## config.mk

```make
export PLATFORM = asap7
export DESIGN_NAME = uart_baud_gen_flat
export DESIGN_NICKNAME = d
export VERILOG_FILES = /design/src/rtl/uart_baud_gen_pkg.sv /design/src/rtl/uart_baud_gen_if.sv /design/src/rtl/uart_baud_gen_chan.sv /design/src/rtl/uart_baud_gen.sv /design/src/flat_wrapper.sv
export SDC_FILE = /design/constraint.sdc
export NUM_CORES = 1
export LEC_CHECK = 0
export ABC_AREA = 1
export BUFFER_PORTS_ARGS = -buffer_cell BUFx2_ASAP7_75t_R
export CORE_MARGIN = 0.5
export CORE_UTILIZATION = 39
export CORNER = BC
export CTS_BUF_LIST = BUFx2_ASAP7_75t_R BUFx4_ASAP7_75t_R BUFx8_ASAP7_75t_R
export DETAILED_ROUTE_END_ITERATION = 10
export PLACE_DENSITY = 0.66
export SLEW_MARGIN = 15
export SYNTH_ARGS = -nofsm -noshare
export SYNTH_HDL_FRONTEND = slang
export SYNTH_SLANG_ARGS = --single-unit
```

## constraint.sdc

```tcl
# times in ps, capacitances in fF
create_clock -name clk -period 1050 [get_ports clk]
set_input_delay 157.5 -clock clk [delete_from_list [all_inputs] [get_ports clk]]
set_output_delay 157.5 -clock clk [all_outputs]
set_load 3 [all_outputs]
```

## src/rtl/uart_baud_gen_pkg.sv

```systemverilog
// uart_baud_pkg: shared widths, limits and the default divisor for uart_baud_gen.
//   DIV_W / FRAC_W : integer / fractional divisor widths
//   MIN_DIV        : smallest integer divisor accepted on a config write
//   div_t          : packed divisor payload {int_part, frac_part}
//   DEF_DIV        : divisor loaded at reset (50 MHz / 9600)
package uart_baud_pkg;

   localparam int unsigned DIV_W        = 16;
   localparam int unsigned FRAC_W       = 8;
   localparam int unsigned MIN_DIV      = 4;
   localparam int unsigned DEF_DIV_INT  = 5208;
   localparam int unsigned DEF_DIV_FRAC = 0;

   typedef struct packed {
      logic [DIV_W-1:0]  int_part;
      logic [FRAC_W-1:0] frac_part;
   } div_t;

   localparam div_t DEF_DIV = '{int_part:  DIV_W'(DEF_DIV_INT),
                                frac_part: FRAC_W'(DEF_DIV_FRAC)};

endpackage : uart_baud_pkg

```

## src/rtl/uart_baud_gen_if.sv

```systemverilog
// uart_baud_gen_if: divisor configuration bus.
//   cfg_wr       : one-cycle write strobe (master -> slave)
//   cfg_div_int  : integer clocks per bit
//   cfg_div_frac : fractional clocks per bit, units of 1/2^FRAC_W
//   cfg_err      : one-cycle reject pulse (slave -> master)
interface uart_baud_gen_if #(
   parameter int unsigned DIV_W  = uart_baud_pkg::DIV_W,
   parameter int unsigned FRAC_W = uart_baud_pkg::FRAC_W
);
   logic              cfg_wr;
   logic [DIV_W-1:0]  cfg_div_int;
   logic [FRAC_W-1:0] cfg_div_frac;
   logic              cfg_err;

   modport master (output cfg_wr, output cfg_div_int, output cfg_div_frac, input  cfg_err);
   modport slave  (input  cfg_wr, input  cfg_div_int, input  cfg_div_frac, output cfg_err);
endinterface : uart_baud_gen_if

```

## src/rtl/uart_baud_gen_chan.sv

```systemverilog
// baud_chan: one fractional bit-period timer.
//   clk, rst_n  : clock, async active-low reset
//   en          : channel run; low clears the period and tracks the shadow divisor
//   resync      : restart the period at count 0 (ignored while en is low)
//   sh_int/frac : shadow divisor, sampled only at period starts
//   tick        : registered pulse after the last edge of a period
//   mid         : registered pulse after edge floor(P/2) of a period
module baud_chan #(
   parameter int unsigned DIV_W    = 16,
   parameter int unsigned FRAC_W   = 8,
   parameter int unsigned DEF_INT  = 5208,
   parameter int unsigned DEF_FRAC = 0
) (
   input  logic              clk,
   input  logic              rst_n,
   input  logic              en,
   input  logic              resync,
   input  logic [DIV_W-1:0]  sh_int,
   input  logic [FRAC_W-1:0] sh_frac,
   output logic              tick,
   output logic              mid
);

   localparam int unsigned CNT_W = DIV_W + 1;

   logic [DIV_W-1:0]  act_int;
   logic [FRAC_W-1:0] act_frac;
   // Accumulator value before this period's add; the add itself is combinational
   // so the carry that lengthens the current period is always available.
   logic [FRAC_W-1:0] acc;
   logic [CNT_W-1:0]  cnt;

   logic [FRAC_W:0]   sum_c;
   logic [CNT_W-1:0]  per_c;
   logic [CNT_W-1:0]  last_c;
   logic [CNT_W-1:0]  half_c;
   logic              wrap_c;
   logic              start_c;

   // Current period length and the compare points derived from it.
   always_comb begin
      sum_c   = {1'b0, acc} + {1'b0, act_frac};
      per_c   = {1'b0, act_int} + CNT_W'(sum_c[FRAC_W]);
      last_c  = per_c - CNT_W'(1);
      half_c  = (per_c >> 1) - CNT_W'(1);
      wrap_c  = (cnt == last_c);
      start_c = resync | wrap_c;
   end

   // Counter, active divisor, accumulator and pulse registers.
   always_ff @(posedge clk or negedge rst_n) begin
      if (!rst_n) begin
         act_int  <= DIV_W'(DEF_INT);
         act_frac <= FRAC_W'(DEF_FRAC);
         acc      <= '0;
         cnt      <= '0;
         tick     <= 1'b0;
         mid      <= 1'b0;
      end else if (!en) begin
         act_int  <= sh_int;
         act_frac <= sh_frac;
         acc      <= '0;
         cnt      <= '0;
         tick     <= 1'b0;
         mid      <= 1'b0;
      end else begin
         // A resync edge never emits a pulse, even if it lands on a compare point.
         tick <= wrap_c & ~resync;
         mid  <= (cnt == half_c) & ~resync;
         if (start_c) begin
            cnt      <= '0;
            act_int  <= sh_int;
            act_frac <= sh_frac;
            acc      <= sum_c[FRAC_W-1:0];
         end else begin
            cnt <= cnt + CNT_W'(1);
         end
      end
   end

endmodule : baud_chan

```

## src/rtl/uart_baud_gen.sv

```systemverilog
// uart_baud_gen: dual-channel programmable fractional baud-rate generator.
//   clk, rst_n : clock, async active-low reset
//   cfg        : divisor write bus (slave); rejects cfg_div_int < MIN_DIV with cfg_err
//   tx_en      : TX run;  tx_tick  pulses at the end of each TX bit period
//   rx_en      : RX run;  rx_tick  pulses at the end of each RX bit period
//   rx_resync  : restart the RX period;  rx_sample pulses at mid-bit
module uart_baud_gen #(
   parameter int unsigned DIV_W        = uart_baud_pkg::DIV_W,
   parameter int unsigned FRAC_W       = uart_baud_pkg::FRAC_W,
   parameter int unsigned DEF_DIV_INT  = uart_baud_pkg::DEF_DIV_INT,
   parameter int unsigned DEF_DIV_FRAC = uart_baud_pkg::DEF_DIV_FRAC,
   parameter int unsigned MIN_DIV      = uart_baud_pkg::MIN_DIV
) (
   input  logic           clk,
   input  logic           rst_n,
   uart_baud_gen_if.slave cfg,
   input  logic           tx_en,
   output logic           tx_tick,
   input  logic           rx_en,
   input  logic           rx_resync,
   output logic           rx_sample,
   output logic           rx_tick
);

   logic [DIV_W-1:0]  sh_int;
   logic [FRAC_W-1:0] sh_frac;
   logic              cfg_ok_c;
   logic              tx_mid_unused;

   assign cfg_ok_c = (cfg.cfg_div_int >= DIV_W'(MIN_DIV));

   // Shadow divisor and reject pulse.
   always_ff @(posedge clk or negedge rst_n) begin
      if (!rst_n) begin
         sh_int      <= DIV_W'(DEF_DIV_INT);
         sh_frac     <= FRAC_W'(DEF_DIV_FRAC);
         cfg.cfg_err <= 1'b0;
      end else begin
         cfg.cfg_err <= cfg.cfg_wr & ~cfg_ok_c;
         if (cfg.cfg_wr && cfg_ok_c) begin
            sh_int  <= cfg.cfg_div_int;
            sh_frac <= cfg.cfg_div_frac;
         end
      end
   end

   baud_chan #(
      .DIV_W(DIV_W), .FRAC_W(FRAC_W), .DEF_INT(DEF_DIV_INT), .DEF_FRAC(DEF_DIV_FRAC)
   ) u_tx (
      .clk     (clk),
      .rst_n   (rst_n),
      .en      (tx_en),
      .resync  (1'b0),
      .sh_int  (sh_int),
      .sh_frac (sh_frac),
      .tick    (tx_tick),
      .mid     (tx_mid_unused)
   );

   baud_chan #(
      .DIV_W(DIV_W), .FRAC_W(FRAC_W), .DEF_INT(DEF_DIV_INT), .DEF_FRAC(DEF_DIV_FRAC)
   ) u_rx (
      .clk     (clk),
      .rst_n   (rst_n),
      .en      (rx_en),
      .resync  (rx_resync),
      .sh_int  (sh_int),
      .sh_frac (sh_frac),
      .tick    (rx_tick),
      .mid     (rx_sample)
   );

endmodule : uart_baud_gen

```

## src/flat_wrapper.sv

```systemverilog
// flat-port wrapper written by rule: the top's interface ports become plain ports
module uart_baud_gen_flat 
#(
   parameter int unsigned DIV_W        = uart_baud_pkg::DIV_W,
   parameter int unsigned FRAC_W       = uart_baud_pkg::FRAC_W,
   parameter int unsigned DEF_DIV_INT  = uart_baud_pkg::DEF_DIV_INT,
   parameter int unsigned DEF_DIV_FRAC = uart_baud_pkg::DEF_DIV_FRAC,
   parameter int unsigned MIN_DIV      = uart_baud_pkg::MIN_DIV
)
  (clk, rst_n, tx_en, tx_tick, rx_en, rx_resync, rx_sample, rx_tick, cfg_cfg_wr, cfg_cfg_div_int, cfg_cfg_div_frac, cfg_cfg_err);
  uart_baud_gen_if #(.DIV_W(DIV_W), .FRAC_W(FRAC_W)) cfg_i ();
  input  logic clk;
  input  logic rst_n;
  input  logic tx_en;
  output logic tx_tick;
  input  logic rx_en;
  input  logic rx_resync;
  output logic rx_sample;
  output logic rx_tick;
  input wire logic [$bits(cfg_i.cfg_wr)-1:0] cfg_cfg_wr;
  input wire logic [$bits(cfg_i.cfg_div_int)-1:0] cfg_cfg_div_int;
  input wire logic [$bits(cfg_i.cfg_div_frac)-1:0] cfg_cfg_div_frac;
  output wire logic [$bits(cfg_i.cfg_err)-1:0] cfg_cfg_err;
  assign cfg_i.cfg_wr = cfg_cfg_wr;
  assign cfg_i.cfg_div_int = cfg_cfg_div_int;
  assign cfg_i.cfg_div_frac = cfg_cfg_div_frac;
  assign cfg_cfg_err = cfg_i.cfg_err;
  uart_baud_gen #(.DIV_W(DIV_W), .FRAC_W(FRAC_W), .DEF_DIV_INT(DEF_DIV_INT), .DEF_DIV_FRAC(DEF_DIV_FRAC), .MIN_DIV(MIN_DIV)) u_core (.clk(clk), .rst_n(rst_n), .cfg(cfg_i), .tx_en(tx_en), .tx_tick(tx_tick), .rx_en(rx_en), .rx_resync(rx_resync), .rx_sample(rx_sample), .rx_tick(rx_tick));
endmodule
```

* Yosys cells after proc, flatten, opt, wreduce, memory -nomap -nowiden
Index checks and enable logic that the tools add are counted. Widths: inputs -> output; s select.
Operators by class: order comparisons 1, div/mod/pow operators 0, $add $sub $neg 9, bitwise logic cells 6, eq/ne operators 5, mux-type cells 19, reduce and logical (&&, ||, !) cells 1, multiply operators 0, shift operators 0
Operators with widths (number):
- $mux 17 | 4
- $mux 16 | 4
- $mux 8 | 8
- $eq 17x17->1 | 3
- $add 16x1->17 | 2
- $add 17x1->17 const B | 2
- $sub 17x1->17 const B | 2
- $add 8x8->9 | 2
- $sub 16x1->17 const B | 1
- $ge 16x3->1 const B | 1
- $ne 2x1->1 const B | 2
- $and 1x1->1 | 3
- $mux 1 | 3
- $not 1->1 | 2
- $logic_and 1x1->1 | 1
- $or 1x1->1 | 1
Word-level totals: bits in read-only memories 0, bits in latches 0, bits in writable memories 0, memories kept 0, register bits after elaboration 126

* Depth between registers and ports, before layout
Gate-level depths: netlist (run 1).
word-level depth 7, gate-level depth with buffers 26, gate-level depth less buffers 26

* Cells and area by module
From an unflattened synthesis (run 1), not the netlist that was laid out.
Second synthesis, totals: cell total of the unflattened synthesis 1320, area total of the unflattened synthesis 167.874 µm²
Modules (own cells, without submodules):
- baud_chan at u_core.u_rx | instances 1, area each 74.810 µm², cells each 586, seq. area each 19.333 µm²
- baud_chan at u_core.u_tx | instances 1, area each 73.819 µm², cells each 587, seq. area each 19.333 µm²
- uart_baud_gen | instances 1, area each 19.246 µm², cells each 147, seq. area each 9.477 µm²

* Worst setup path before layout (run 1)
No wires, ideal clock.
kind register to register, start register u_core.u_tx.act_frac[0], end register u_core.u_tx.cnt[10], period minus slack after synthesis 475.6 ps, required time 1034.8 ps, stages on the path, launching flop included 24, buffers on the path 1, slack 574.4 ps, data arrival time 460.4 ps, cells stage by stage DFFASRHQNx1 INVx1 NAND2x1 FAx1 FAx1 INVx1 FAx1 INVx1 OA21x2 OA21x2 NAND2x1 AO21x1 AND2x2 NAND2x1 NOR2x1 XOR2x2 XOR2x2 NOR2x1 NAND3x1 INVx1 NAND3x1 NAND2x1 BUFx2 NOR2x1
On the way: longest elaborated chain between the ends 6
RTL lines:
- start: declaration | RTL line uart_baud_gen_chan.sv:27 | logic [FRAC_W-1:0] act_frac;
- start signal: assignment | RTL line uart_baud_gen_chan.sv:54 | act_frac <= FRAC_W'(DEF_FRAC);
- start signal: assignment | RTL line uart_baud_gen_chan.sv:61 | act_frac <= sh_frac;
- start signal: assignment | RTL line uart_baud_gen_chan.sv:73 | act_frac <= sh_frac;
- $add 8x8->9 | RTL line uart_baud_gen_chan.sv:42 | sum_c = {1'b0, acc} + {1'b0, act_frac};
- $add 16x1->17 | RTL line uart_baud_gen_chan.sv:43 | per_c = {1'b0, act_int} + CNT_W'(sum_c[FRAC_W]);
- $sub 17x1->17 | RTL line uart_baud_gen_chan.sv:44 | last_c = per_c - CNT_W'(1);
- $eq 17x17->1 | RTL line uart_baud_gen_chan.sv:46 | wrap_c = (cnt == last_c);
- $mux 17 | RTL line uart_baud_gen_chan.sv:70 | if (start_c) begin
- $mux 17 | RTL line uart_baud_gen_chan.sv:59 | end else if (!en) begin
- end signal: assignment | RTL line uart_baud_gen_chan.sv:76 | cnt <= cnt + CNT_W'(1);
- end: declaration | RTL line uart_baud_gen_chan.sv:31 | logic [CNT_W-1:0] cnt;
Every way passes these cells. A chain may end at the register's enable or synchronous reset.

* Worst setup path in the final report (run 1)
start register u_core.u_rx.acc[0], end register u_core.u_rx.act_int[14]
On the way: longest elaborated chain between the ends 6
RTL lines:
- start: declaration | RTL line uart_baud_gen_chan.sv:30 | logic [FRAC_W-1:0] acc;
- start signal: assignment | RTL line uart_baud_gen_chan.sv:74 | acc <= sum_c[FRAC_W-1:0];
- $add 8x8->9 | RTL line uart_baud_gen_chan.sv:42
- $add 16x1->17 | RTL line uart_baud_gen_chan.sv:43
- $sub 17x1->17 | RTL line uart_baud_gen_chan.sv:44
- $eq 17x17->1 | RTL line uart_baud_gen_chan.sv:46
- $or 1x1->1 | RTL line uart_baud_gen_chan.sv:47 | start_c = resync | wrap_c;
- $ne 2x1->1 (no line)
- end signal: assignment | RTL line uart_baud_gen_chan.sv:53 | act_int <= DIV_W'(DEF_INT);
- end signal: assignment | RTL line uart_baud_gen_chan.sv:60 | act_int <= sh_int;
- end signal: assignment | RTL line uart_baud_gen_chan.sv:72 | act_int <= sh_int;
- end: declaration | RTL line uart_baud_gen_chan.sv:26 | logic [DIV_W-1:0] act_int;
Every way passes these cells.

==> flow_metrics.env, run 1 <==
export IMPL_initial_core_util_pct=39.3
export IMPL_critPathCaptureType="flip-flop"
export IMPL_final_max_slew_violation_count=0
export IMPL_cts_sinks=126
export IMPL_hold_buffers=0
export IMPL_port_buffers=33
export IMPL_hold_path_class="reg -> reg"
export IMPL_n_antenna_cell=0
export IMPL_worstPathCellList="INVx1, NAND2x1, FAx1, INVx1, AOI21x1, INVx1, AOI21x1, NAND2x1, AOI21x1, NAND2x2, NOR2x2, AND3x1, XOR2x2, NAND2x1, NOR2x1, NAND3x1, NAND2x1, AOI21x1, NAND2x1, OAI21x1, BUFx3, NAND2x1, NAND2x1"
export IMPL_final_cells=1452
export IMPL_max_freq_ghz=1.61
export IMPL_clkLatencyLatePin_ps=59
export IMPL_setup_viol=0
export IMPL_dp_cells=1420
export IMPL_max_stage_delay_ps=66
export IMPL_finalPower_uw=536
export IMPL_areaGrowthSynthToFinish_pct=9.51
export IMPL_cts_tree="built"
export IMPL_synth_top_area_cell="DFFASRHQNx1"
export IMPL_critPathRequiredTime_ps=1092
export IMPL_hold_start="u_core.sh_int[10]"
export IMPL_drive_gt1_share_pct=18.7
export IMPL_drt_pass1_iterations=3
export IMPL_fillers=1945
export IMPL_grt_pass1_vias=8702
export IMPL_cts_path_max_buffers=2
export IMPL_grt_pass1_wl_um=4090
export IMPL_vias=9184
export IMPL_p_leak_nw=86.1
export IMPL_reg2reg_depth=23
export IMPL_gr_usage_m2_pct=17.5
export IMPL_mostFrequentLayoutCells="NAND2x1 (214), INVx1 (182), DFFASRHQNx1 (126), TIEHIx1 (126), NOR2x1 (118)"
export IMPL_cp_max_fo=34
export IMPL_ioPinCount=34
export IMPL_fin_ws_ps=431
export IMPL_clk_pin_slew_ps=12
export IMPL_grt_use_total_pct=7.30
export IMPL_dpl_worst_slack_ps=437
export IMPL_status="completed"
export IMPL_fin_crit_sh_pct=59.0
export IMPL_wl_per_cell_um=1.68
export IMPL_yosys_warnings=1
export IMPL_ff2ff_setup_slack_ps=431
export IMPL_drtAntennaViolNets=0
export IMPL_drtIter0Drc=223
export IMPL_syn_area_um2=149
export IMPL_synth_top_cell_area_share_pct=32.0
export IMPL_critical_path_class="reg -> reg"
export IMPL_grtUsagem4_pct=1.60
export IMPL_final_nets=1331
export IMPL_grt_util_m3_pct=15.0
export IMPL_mostFrequentLayoutCell="NAND2x1"
export IMPL_synth_seq_cells=126
export IMPL_finalWirelength_um=2430
export IMPL_grt_start_max_net_pins=67
export IMPL_cp_start_kind="flip-flop"
export IMPL_vias_per_cell=6.33
export IMPL_synth_cells=1142
export IMPL_drc_errors=0
export IMPL_synth_cell_types=35
export IMPL_cts_buffers=17
export IMPL_rr_endpoint="u_core.u_rx.act_int[14]"
export IMPL_worstSetupStartpoint="u_core.u_rx.acc[0]"
export IMPL_hold_viol=0
export IMPL_busiest_layer="M2"
export IMPL_relSlewSlack_pct=26.8
export IMPL_dp_hpwl_um=1880
export IMPL_peakVddDrop_uv=993
export IMPL_clock_root_buffer="BUFx4"
export IMPL_die_x_um=20.6
export IMPL_gp_congestion=0.552
export IMPL_min_period_ps=619
export IMPL_slowest_stage="BUFx3"
export IMPL_reg2reg_from="u_core.u_rx.acc[0]"
export IMPL_worst_pin_slew_ps=234
export IMPL_cp_common_cell="NAND2x1"
export IMPL_crit_arrival_ps=661
export IMPL_post_cts_resized=0
export IMPL_holdPathStages=3
export IMPL_finalSetupTns_ps=0
export IMPL_fp_row_count=72
export IMPL_skew_ps=4.36
export IMPL_ys_seq_area_share_pct=32.0
export IMPL_die_area_um2=422
export IMPL_cap_viol_max_count=0
export IMPL_cts_setup_buffers=0
export IMPL_placeableCoreArea_um2=379
export IMPL_grt_setup_unrepaired="false"
export IMPL_h_tree_depth=4
export IMPL_overflow=0
export IMPL_yosys_top_cells_area="DFFASRHQNx1 (32%), NAND2x1 (13%), XOR2x2 (8.7%)"
export IMPL_die_h_um=20.6
export IMPL_p_per_area_mw_per_mm2=3280
export IMPL_synth_avg_cell_area_um2=0.131
export IMPL_worst_hold_path_endpoint="u_core.u_tx.act_int[10]"
[cells by family after synthesis]
family / count (synthesis) / share of synthesized area, %
adder cells (fa/ha/maj): 6 / 0.822
XOR/XNOR: 100 / 10.8
other: 1 / 0.0293
AO/OA/AOI/OAI: 146 / 10.8
AND/OR/NAND/NOR: 549 / 38.5
buffers and inverters: 214 / 7.09
flip-flops: 126 / 32.0
[final cells by class]
cell class                      count  area (um^2)  area share (%)
Tie cell                          126         5.51            3.38
Timing Repair Buffer               40         3.03            1.86
Multi-Input combinational cell    801         90.7            55.6
Clock buffer                       19         3.15            1.93
Inverter                          183         8.02            4.91
Tap cell                          144         4.20            2.57
Sequential cell                   126         47.8            29.3
Clock inverter                     13        0.875           0.536
[critical path, delay by kind of cell, from the launching register on]
family          cells  cell delay, ps
simple gates       12             207
compound gates      5             137
buf+inv             4             109
flops               1              44
xor+xnor            1              32
fa+ha+maj           1              32
[per-stage QoR]
stage                     util (%)  hold WS (ps)  area [um^2]
after global routing          43.1          48.5          163
final                         43.1          46.5          163
after CTS                     43.1          46.9          163
after floorplan                  -          46.7          155
after global placement        42.0          49.0          159
after detailed placement      42.0          49.3          159
[where the power goes]
group / leakage, nW / internal [mW] / total, mW / switching [mW]
Combinational: 69.0 / 0.0906 / 0.213 / 0.123
Sequential: 13.8 / 0.150 / 0.167 / 0.0167
Clock: 3.26 / 0.0817 / 0.156 / 0.0739
[registers in the layout, summed over array words and instances, names as in the netlist]
signal,flops
u_core.u_tx.tick,1
u_core.u_tx.cnt,17
u_core.u_tx.act_frac,8
u_core.u_rx.act_int,16
u_core.sh_frac,8
u_core.sh_int,16
u_core.u_tx.acc,8
u_core.u_tx.act_int,16
u_core.u_rx.mid,1
u_core.u_rx.act_frac,8
u_core.cfg.cfg_err,1
u_core.u_rx.tick,1
u_core.u_rx.acc,8
u_core.u_rx.cnt,17
[worst max path at each step]
stage	slack [ps]	to
6_report	431	u_core.u_rx.act_int[14]
5_1_grt	404	u_core.u_rx.act_int[14]
4_1_cts	433	u_core.u_rx.act_int[15]
3_5_place_dp	437	u_core.u_rx.act_int[15]
3_3_place_gp	445	u_core.u_rx.act_int[15]
2_1_floorplan	574	u_core.u_tx.cnt[10]
[cells in the mapped netlist]
| cell type | instances |
|---|---|
| NAND2x1 | 214 |
| INVx1 | 182 |
| DFFASRHQNx1 | 126 |
| NOR2x1 | 118 |
| XOR2x2 | 81 |
| OAI21x1 | 68 |
| NAND3x1 | 60 |
| AND3x1 | 55 |
| AND2x2 | 37 |
| AO21x1 | 34 |
| AOI21x1 | 33 |
| BUFx2 | 25 |
| NOR3x1 | 22 |
| XNOR2x2 | 19 |
| NOR2x2 | 9 |
| NOR3x2 | 9 |
| OR4x1 | 8 |
| FAx1 | 6 |
| NAND2x2 | 6 |
| OA21x2 | 6 |
| AND4x1 | 4 |
| BUFx3 | 4 |
| AOI22x1 | 2 |
| NAND3x2 | 2 |
| OR2x2 | 2 |
| AND5x1 | 1 |
| AO221x1 | 1 |
| AO22x1 | 1 |
| BUFx12f | 1 |
| BUFx4f | 1 |
| INVx2 | 1 |
| OAI22x1 | 1 |
| OR3x1 | 1 |
| OR5x1 | 1 |
| TIEHIx1 | 1 |
[routing by layer]
layer | wire (um) | vias up
M7 | 0 | -
M6 | 0 | 0
M5 | 28 | 0
M4 | 119 | 31
M3 | 1250 | 262
M2 | 1030 | 5179
M1 | - | 3712
Note: power is estimated with default switching activity, not from simulation.
==> inputs of run 2 (changes only) <==
Settings changed: PLACE_DENSITY 0.66 to 0.68.
Clock period 1050 ps to 540 ps, I/O delays scaled along.
==> run 2 against run 1 <==
Sequential power increased by 94%. Final cell count grew 0.96%. Non-clock buffer count increased by 15. Hold slack got worse by 16 ps. Setup slack got worse by 400 ps. Critical path depth unchanged. Power increased by 100%. Die area unchanged. Register-to-register slack worse by 400 ps. Fmax rose by 21%. Critical path type unchanged. Critical endpoint is now u_core.u_rx.act_int[11]. Largest cell class unchanged. Largest power group unchanged.
==> flow_metrics.env, run 2 (synthesis gave the netlist of run 1 again) <==
export IMPL_status="completed"
export IMPL_placed_area_um2=160
export IMPL_hold_viol=0
export IMPL_intPower_uw=662
export IMPL_cts_sinks=126
export IMPL_multi_input_area_um2=90.7
export IMPL_die_x_um=20.6
export IMPL_vias_per_cell=6.30
export IMPL_cts_path_max_buffers=2
export IMPL_port_buffers=33
export IMPL_drt_pass1_iterations=4
export IMPL_cp_buffers_inverters=4
export IMPL_wl_m3_um=1250
export IMPL_drtIter0Drc=175
export IMPL_critical_path_class="reg -> reg"
export IMPL_hold_path_class="in -> async"
export IMPL_peakVddDrop_uv=2120
export IMPL_cts_tree="built"
export IMPL_drtAntennaViolNets=0
export IMPL_initial_core_util_pct=39.3
export IMPL_hold_buffers=0
export IMPL_final_nets=1346
export IMPL_crit_family="simple AND/OR/NAND/NOR gates"
export IMPL_critPathCaptureType="flip-flop"
export IMPL_cp_max_fo=15
export IMPL_clk_pin_slew_ps=12
export IMPL_setup_viol=0
export IMPL_grt_use_total_pct=7.30
export IMPL_min_period_ps=512
export IMPL_final_max_slew_violation_count=0
export IMPL_wl_m4_um=137
export IMPL_areaGrowthSynthToFinish_pct=10.9
export IMPL_die_h_um=20.6
export IMPL_mostFrequentLayoutCells="NAND2x1 (214), INVx1 (182), DFFASRHQNx1 (126), TIEHIx1 (126), NOR2x1 (118)"
export IMPL_critPathRequiredTime_ps=583
export IMPL_wl_per_cell_um=1.65
export IMPL_cp_start_kind="flip-flop"
export IMPL_n_antenna_cell=0
export IMPL_placeableCoreArea_um2=379
export IMPL_max_stage_delay_ps=44
export IMPL_worst_pin_slew_ps=310
export IMPL_p_comb_share_pct=39.1
export IMPL_skew_ps=4.32
export IMPL_slowest_stage="DFFASRHQNx1"
export IMPL_seq_area_um2=47.8
export IMPL_overflow=0
export IMPL_p_seq_share_pct=30.3
export IMPL_fin_crit_sh_pct=94.8
export IMPL_die_area_um2=422
export IMPL_p_clk_share_pct=30.6
export IMPL_reg_top3="u_core.u_rx.cnt x17, u_core.u_tx.cnt x17"
export IMPL_max_freq_ghz=1.95
export IMPL_drive_gt1_share_pct=19.5
export IMPL_finalPower_mw=1.07
export IMPL_cts_buffers=17
export IMPL_p_leak_nw=88.3
export IMPL_finalWirelength_um=2420
export IMPL_cap_viol_max_count=0
export IMPL_gp_congestion=0.563
export IMPL_grt_pass1_wl_um=4080
export IMPL_h_tree_depth=4
export IMPL_fillers=1882
export IMPL_worstPathCellList="INVx1, NAND2x1, FAx1, INVx1, AOI21x1, INVx1, AOI21x1, NAND2x1, AOI21x1, NAND3x2, NOR2x2, NAND2x2, NAND2x1, NAND2x2, NOR3x2, NAND3x1, NAND2x1, AOI21x1, NAND2x1, OAI21x1, BUFx3, NAND2x1, NAND2x1"
export IMPL_dp_hpwl_um=1910
export IMPL_crit_arrival_ps=554
export IMPL_relSlewSlack_pct=3.26
export IMPL_cp_common_cell="NAND2x1"
export IMPL_fp_row_count=72
export IMPL_clock_root_buffer="BUFx4"
export IMPL_grt_start_max_net_pins=78
export IMPL_p_sw_share_pct=38.1
export IMPL_p_per_area_mw_per_mm2=6480
export IMPL_mostFrequentLayoutCell="NAND2x1"
export IMPL_finish_instance_area_um2=165
export IMPL_vias=9229
export IMPL_ioPinCount=34
export IMPL_clkLatencyLatePin_ps=59
export IMPL_p_switching_uw=408
export IMPL_finalSetupTns_ps=0
export IMPL_grt_pass1_vias=8586
export IMPL_drc_errors=0
export IMPL_grt_setup_unrepaired="false"
export IMPL_wl_m2_um=997
## run 2: power groups by stage
stage	Combinational (mW)	Clock, mW	Sequential (mW)
after floorplan	0.381	0	0.324
after global placement	0.414	0	0.329
after detailed placement	0.418	0	0.329
after CTS	0.419	0.333	0.324
after global routing	0.440	0.344	0.327
final	0.419	0.328	0.324
## run 2: area by class of cell
type	instances	area share, %
clock inverters	6	0.238
flip-flops and latches	126	28.9
repair buffers	55	2.86
well taps	144	2.54
multi-input cells	801	54.9
clock buffers	25	2.42
tie cells	126	3.33
inverters	183	4.85
## run 2: worst reg2reg max path: stages (launching register included)
cell	delay [ps]
DFFASRHQNx1	44
INVx1	13
NAND2x1	17
FAx1	29
INVx1	20
AOI21x1	12
INVx1	11
AOI21x1	14
NAND2x1	19
AOI21x1	30
NAND3x2	35
NOR2x2	22
NAND2x2	19
NAND2x1	22
NAND2x2	23
NOR3x2	29
NAND3x1	24
NAND2x1	14
AOI21x1	11
NAND2x1	8
OAI21x1	17
BUFx3	33
NAND2x1	20
NAND2x1	11
## run 2: path summary, 6_finish.rpt
check	startpoint	endpoint	slack (ps)	depth (start not counted)
max reg2reg	u_core.u_rx.act_frac[0]	u_core.u_rx.act_int[11]	28	23
max	u_core.u_rx.act_frac[0]	u_core.u_rx.act_int[11]	28	23
min in group clk	cfg_cfg_div_frac[2]	u_core.sh_frac[2]	44	3
min	rst_n	u_core.u_tx.cnt[15]	31	1
max in group asynchronous	rst_n	u_core.u_tx.act_int[3]	361	1
min reg2reg	u_core.sh_int[11]	u_core.u_tx.act_int[11]	46	3
## run 2: repair_timing
item | CTS | global route
setup buffers | 0 | 6
setup endpoints to repair | 0 | 6
gates resized for setup | 0 | 1
## run 2: metrics by stage
stage                     utilization, %  setup WS (ps)  hold WS, ps  cells
final                               43.6           28.2         30.6   1466
after global routing                43.6           2.98         39.8   1466
after CTS                           43.5           26.3         41.0   1460
after detailed placement            42.3           31.1         49.2   1429
after global placement              42.3           37.3         48.9   1429
after floorplan                        -           64.4         46.7   1267
## run 2: metal layers
layer | GRT usage, % | vias up | share of wire (%)
M5 | 1.57 | 0 | 1.6
M2 | 17.4 | 5149 | 41
M6 | 0 | 0 | 0
M3 | 15.1 | 297 | 52
M1 | - | 3740 | -
M7 | 0 | - | 0
M4 | 1.44 | 43 | 5.7
==> inputs of run 3 (changes only) <==
Settings changed: ABC_AREA 1 to 0.
==> run 3 against run 2 <==
Clock power is 2% higher. Core utilization is 0.76 points higher. Clock-buffer cell count is 4 lower. Synthesized cell count is 25% lower. Critical path depth is 5 lower. Combinational power is 34% lower. Design area is 19% lower. Flip-flop and latch count stayed put. Power is 12% lower. Largest power group is now clock.
==> flow_metrics.env, run 3 <==
export IMPL_synth_cell_types=42
export IMPL_rr_endpoint="u_core.u_tx.act_int[7]"
export IMPL_p_per_area_mw_per_mm2=7050
export IMPL_h_tree_depth=4
export IMPL_p_leak_nw=70.1
export IMPL_initial_core_util_pct=39.8
export IMPL_hold_start="cfg_cfg_div_frac[5]"
export IMPL_wl_per_cell_um=1.96
export IMPL_ys_flop_type="DFFASRHQNx1"
export IMPL_drc_errors=0
export IMPL_grt_pass1_vias=7274
export IMPL_cp_start_kind="flip-flop"
export IMPL_peakVddDrop_uv=2270
export IMPL_post_cts_resized=0
export IMPL_critPathRequiredTime_ps=582
export IMPL_grt_setup_unrepaired="false"
export IMPL_fin_crit_sh_pct=90.4
export IMPL_areaGrowthSynthToFinish_pct=11.4
export IMPL_synth_commonest_cells="DFFASRHQNx1 (126), INVx1 (86), NAND2x1 (86), AO21x1 (64), AND3x1 (62)"
export IMPL_max_freq_ghz=2.05
export IMPL_fin_ws_ps=51.6
export IMPL_intPower_uw=615
export IMPL_cts_setup_buffers=0
export IMPL_reg_top3="u_core.u_rx.cnt x17, u_core.u_tx.cnt x17"
export IMPL_cap_viol_max_count=0
export IMPL_reg2reg_from="u_core.u_tx.act_frac[0]"
export IMPL_drtIter0Drc=250
export IMPL_die_h_um=18.6
export IMPL_die_area_um2=345
export IMPL_fin_util_pct=44.4
export IMPL_clkLatencyLatePin_ps=59
export IMPL_yosys_top_cells_area="DFFASRHQNx1 (40%), XNOR2x2 (7.9%), NAND2x1 (6.2%)"
export IMPL_synthArstFlopShare_pct=100
export IMPL_synth_top_cell_area_share_pct=39.7
export IMPL_critPathCaptureType="flip-flop"
export IMPL_p_seq_share_pct=35.4
export IMPL_setup_viol=0
export IMPL_dpl_worst_slack_ps=65.4
export IMPL_hold_path_class="in -> reg"
export IMPL_worst_pin_slew_ps=153
export IMPL_n_antenna_cell=0
export IMPL_gp_congestion=0.536
export IMPL_syn_area_um2=120
export IMPL_hold_buffers=0
export IMPL_synth_cells=857
export IMPL_drive_gt1_share_pct=29.7
export IMPL_grt_use_total_pct=8.19
export IMPL_fp_row_count=64
export IMPL_cts_sinks=126
export IMPL_mostFrequentLayoutCells="DFFASRHQNx1 (126), TIEHIx1 (126), INVx1 (86), NAND2x1 (86), AO21x1 (64)"
export IMPL_synth_top_area_cell="DFFASRHQNx1"
export IMPL_die_x_um=18.6
export IMPL_synth_most_common_cell="DFFASRHQNx1"
export IMPL_drt_pass1_iterations=4
export IMPL_cts_tree="built"
export IMPL_dp_hpwl_um=1660
export IMPL_synth_seq_cells=126
export IMPL_yosys_warnings=1
export IMPL_grt_pass1_wl_um=3600
export IMPL_cp_max_fo=24
export IMPL_finalSetupTns_ps=0
export IMPL_relSlewSlack_pct=52.0
export IMPL_crit_arrival_ps=531
export IMPL_finalPower_uw=946
export IMPL_p_clk_share_pct=35.5
export IMPL_port_buffers=33
export IMPL_cts_buffers=17
export IMPL_ys_seq_area_share_pct=39.7
export IMPL_overflow=0
export IMPL_p_comb_share_pct=29.0
export IMPL_vias_per_cell=7.00
export IMPL_critical_path_class="reg -> reg"
export IMPL_synth_avg_cell_area_um2=0.141
export IMPL_ff2ff_setup_slack_ps=52
export IMPL_clock_root_buffer="BUFx4"
export IMPL_clk_pin_slew_ps=14
export IMPL_ioPinCount=34
export IMPL_status="completed"
export IMPL_skew_ps=5.22
export IMPL_cts_path_max_buffers=2
export IMPL_holdPathStages=2
export IMPL_drtAntennaViolNets=0
export IMPL_worst_hold_path_endpoint="u_core.sh_frac[5]"
export IMPL_hold_viol=0
export IMPL_min_period_ps=488
export IMPL_final_max_slew_violation_count=0
export IMPL_finalWirelength_um=2240
export IMPL_p_sw_share_pct=34.9
export IMPL_p_switching_uw=330
export IMPL_reg2reg_depth=18
export IMPL_placeableCoreArea_um2=302
export IMPL_final_nets=1035
export IMPL_vias=7978
export IMPL_grt_start_max_net_pins=71
export IMPL_fillers=1528
## run 3: changes by cell type after synthesis, sizes merged, moves of 31 or more
cell	change
NAND3	-55
AO21	+31
NOR2	-87
OA21	+55
NAND2	-134
XOR2	-53
OAI21	-54
XNOR2	+42
INV	-95
## run 3: how the worst max path moves through the flow
stage	depth (start not counted)	slack (ps)	startpoint	endpoint
after detailed placement	18	65	u_core.u_tx.act_frac[0]	u_core.u_tx.act_int[8]
after CTS	18	59	u_core.u_tx.act_frac[0]	u_core.u_tx.act_int[7]
final	18	52	u_core.u_tx.act_frac[0]	u_core.u_tx.act_int[7]
after floorplan	18	96	u_core.u_tx.act_frac[0]	u_core.u_tx.act_int[13]
after global placement	18	71	u_core.u_tx.act_frac[0]	u_core.u_tx.act_int[11]
after global routing	18	34	u_core.u_tx.act_frac[0]	u_core.u_tx.act_int[7]
## run 3: metrics by stage
| step | hold WS [ps] | cells | cell area [um^2] |
|---|---|---|---|
| after CTS | 31.6 | 1140 | 134 |
| final | 33.0 | 1140 | 134 |
| after detailed placement | 52.4 | 1108 | 129 |
| after global placement | 51.7 | 1108 | 129 |
| after floorplan | 49.3 | 982 | 126 |
| after global routing | 29.5 | 1140 | 134 |
## run 3: cell families after synthesis
group / count (synthesis) / share of synthesized area [%]
xor gates and xnor gates: 89 / 11.9
and+or+nand+nor: 314 / 24.3
other: 1 / 0.0363
DFF: 126 / 39.7
adders and majority gates: 18 / 2.32
buffers and inverters: 128 / 5.92
AOI/OAI and AO/OA: 181 / 15.8
## run 3: metal layers
metal,global-route usage [%],routed length (um),up-vias
M2,19.7,920,4604
M1,-,-,3016
M4,1.54,138,34
M5,1.65,27,0
M3,17.0,1150,324
M6,0,0,0
M7,0,0,-
## run 3: power by group through the flow
stage / logic [mW] / clock network [mW] / registers, mW
2_1_floorplan: 0.265 / 0 / 0.322
3_3_place_gp: 0.272 / 0 / 0.340
3_5_place_dp: 0.274 / 0 / 0.340
4_1_cts: 0.274 / 0.339 / 0.335
5_1_grt: 0.286 / 0.352 / 0.337
6_report: 0.275 / 0.336 / 0.335
## run 3: layout make-up
| class | count | area (um^2) | area share [%] |
|---|---|---|---|
| Sequential cell | 126 | 47.8 | 35.6 |
| Clock buffer | 21 | 3.60 | 2.68 |
| Tap cell | 128 | 3.73 | 2.78 |
| Inverter | 88 | 3.88 | 2.89 |
| Multi-Input combinational cell | 602 | 65.5 | 48.8 |
| Timing Repair Buffer | 38 | 3.03 | 2.26 |
| Tie cell | 126 | 5.51 | 4.11 |
| Clock inverter | 11 | 1.17 | 0.869 |
## run 3: critical path, stage by stage, from the launching register on
cell and delay, ps:
DFFASRHQNx1 49, OR2x2 21, FAx1 16, FAx1 20, INVx1 13, FAx1 23, MAJx2 22, MAJx2 18
OA21x2 22, OA21x2 23, AND5x1 39, AND2x2 21, XNOR2x2 20, AND5x1 40, NAND2x1 13, AND2x2 39
BUFx6f 28, NAND2x1 14, OA21x2 18
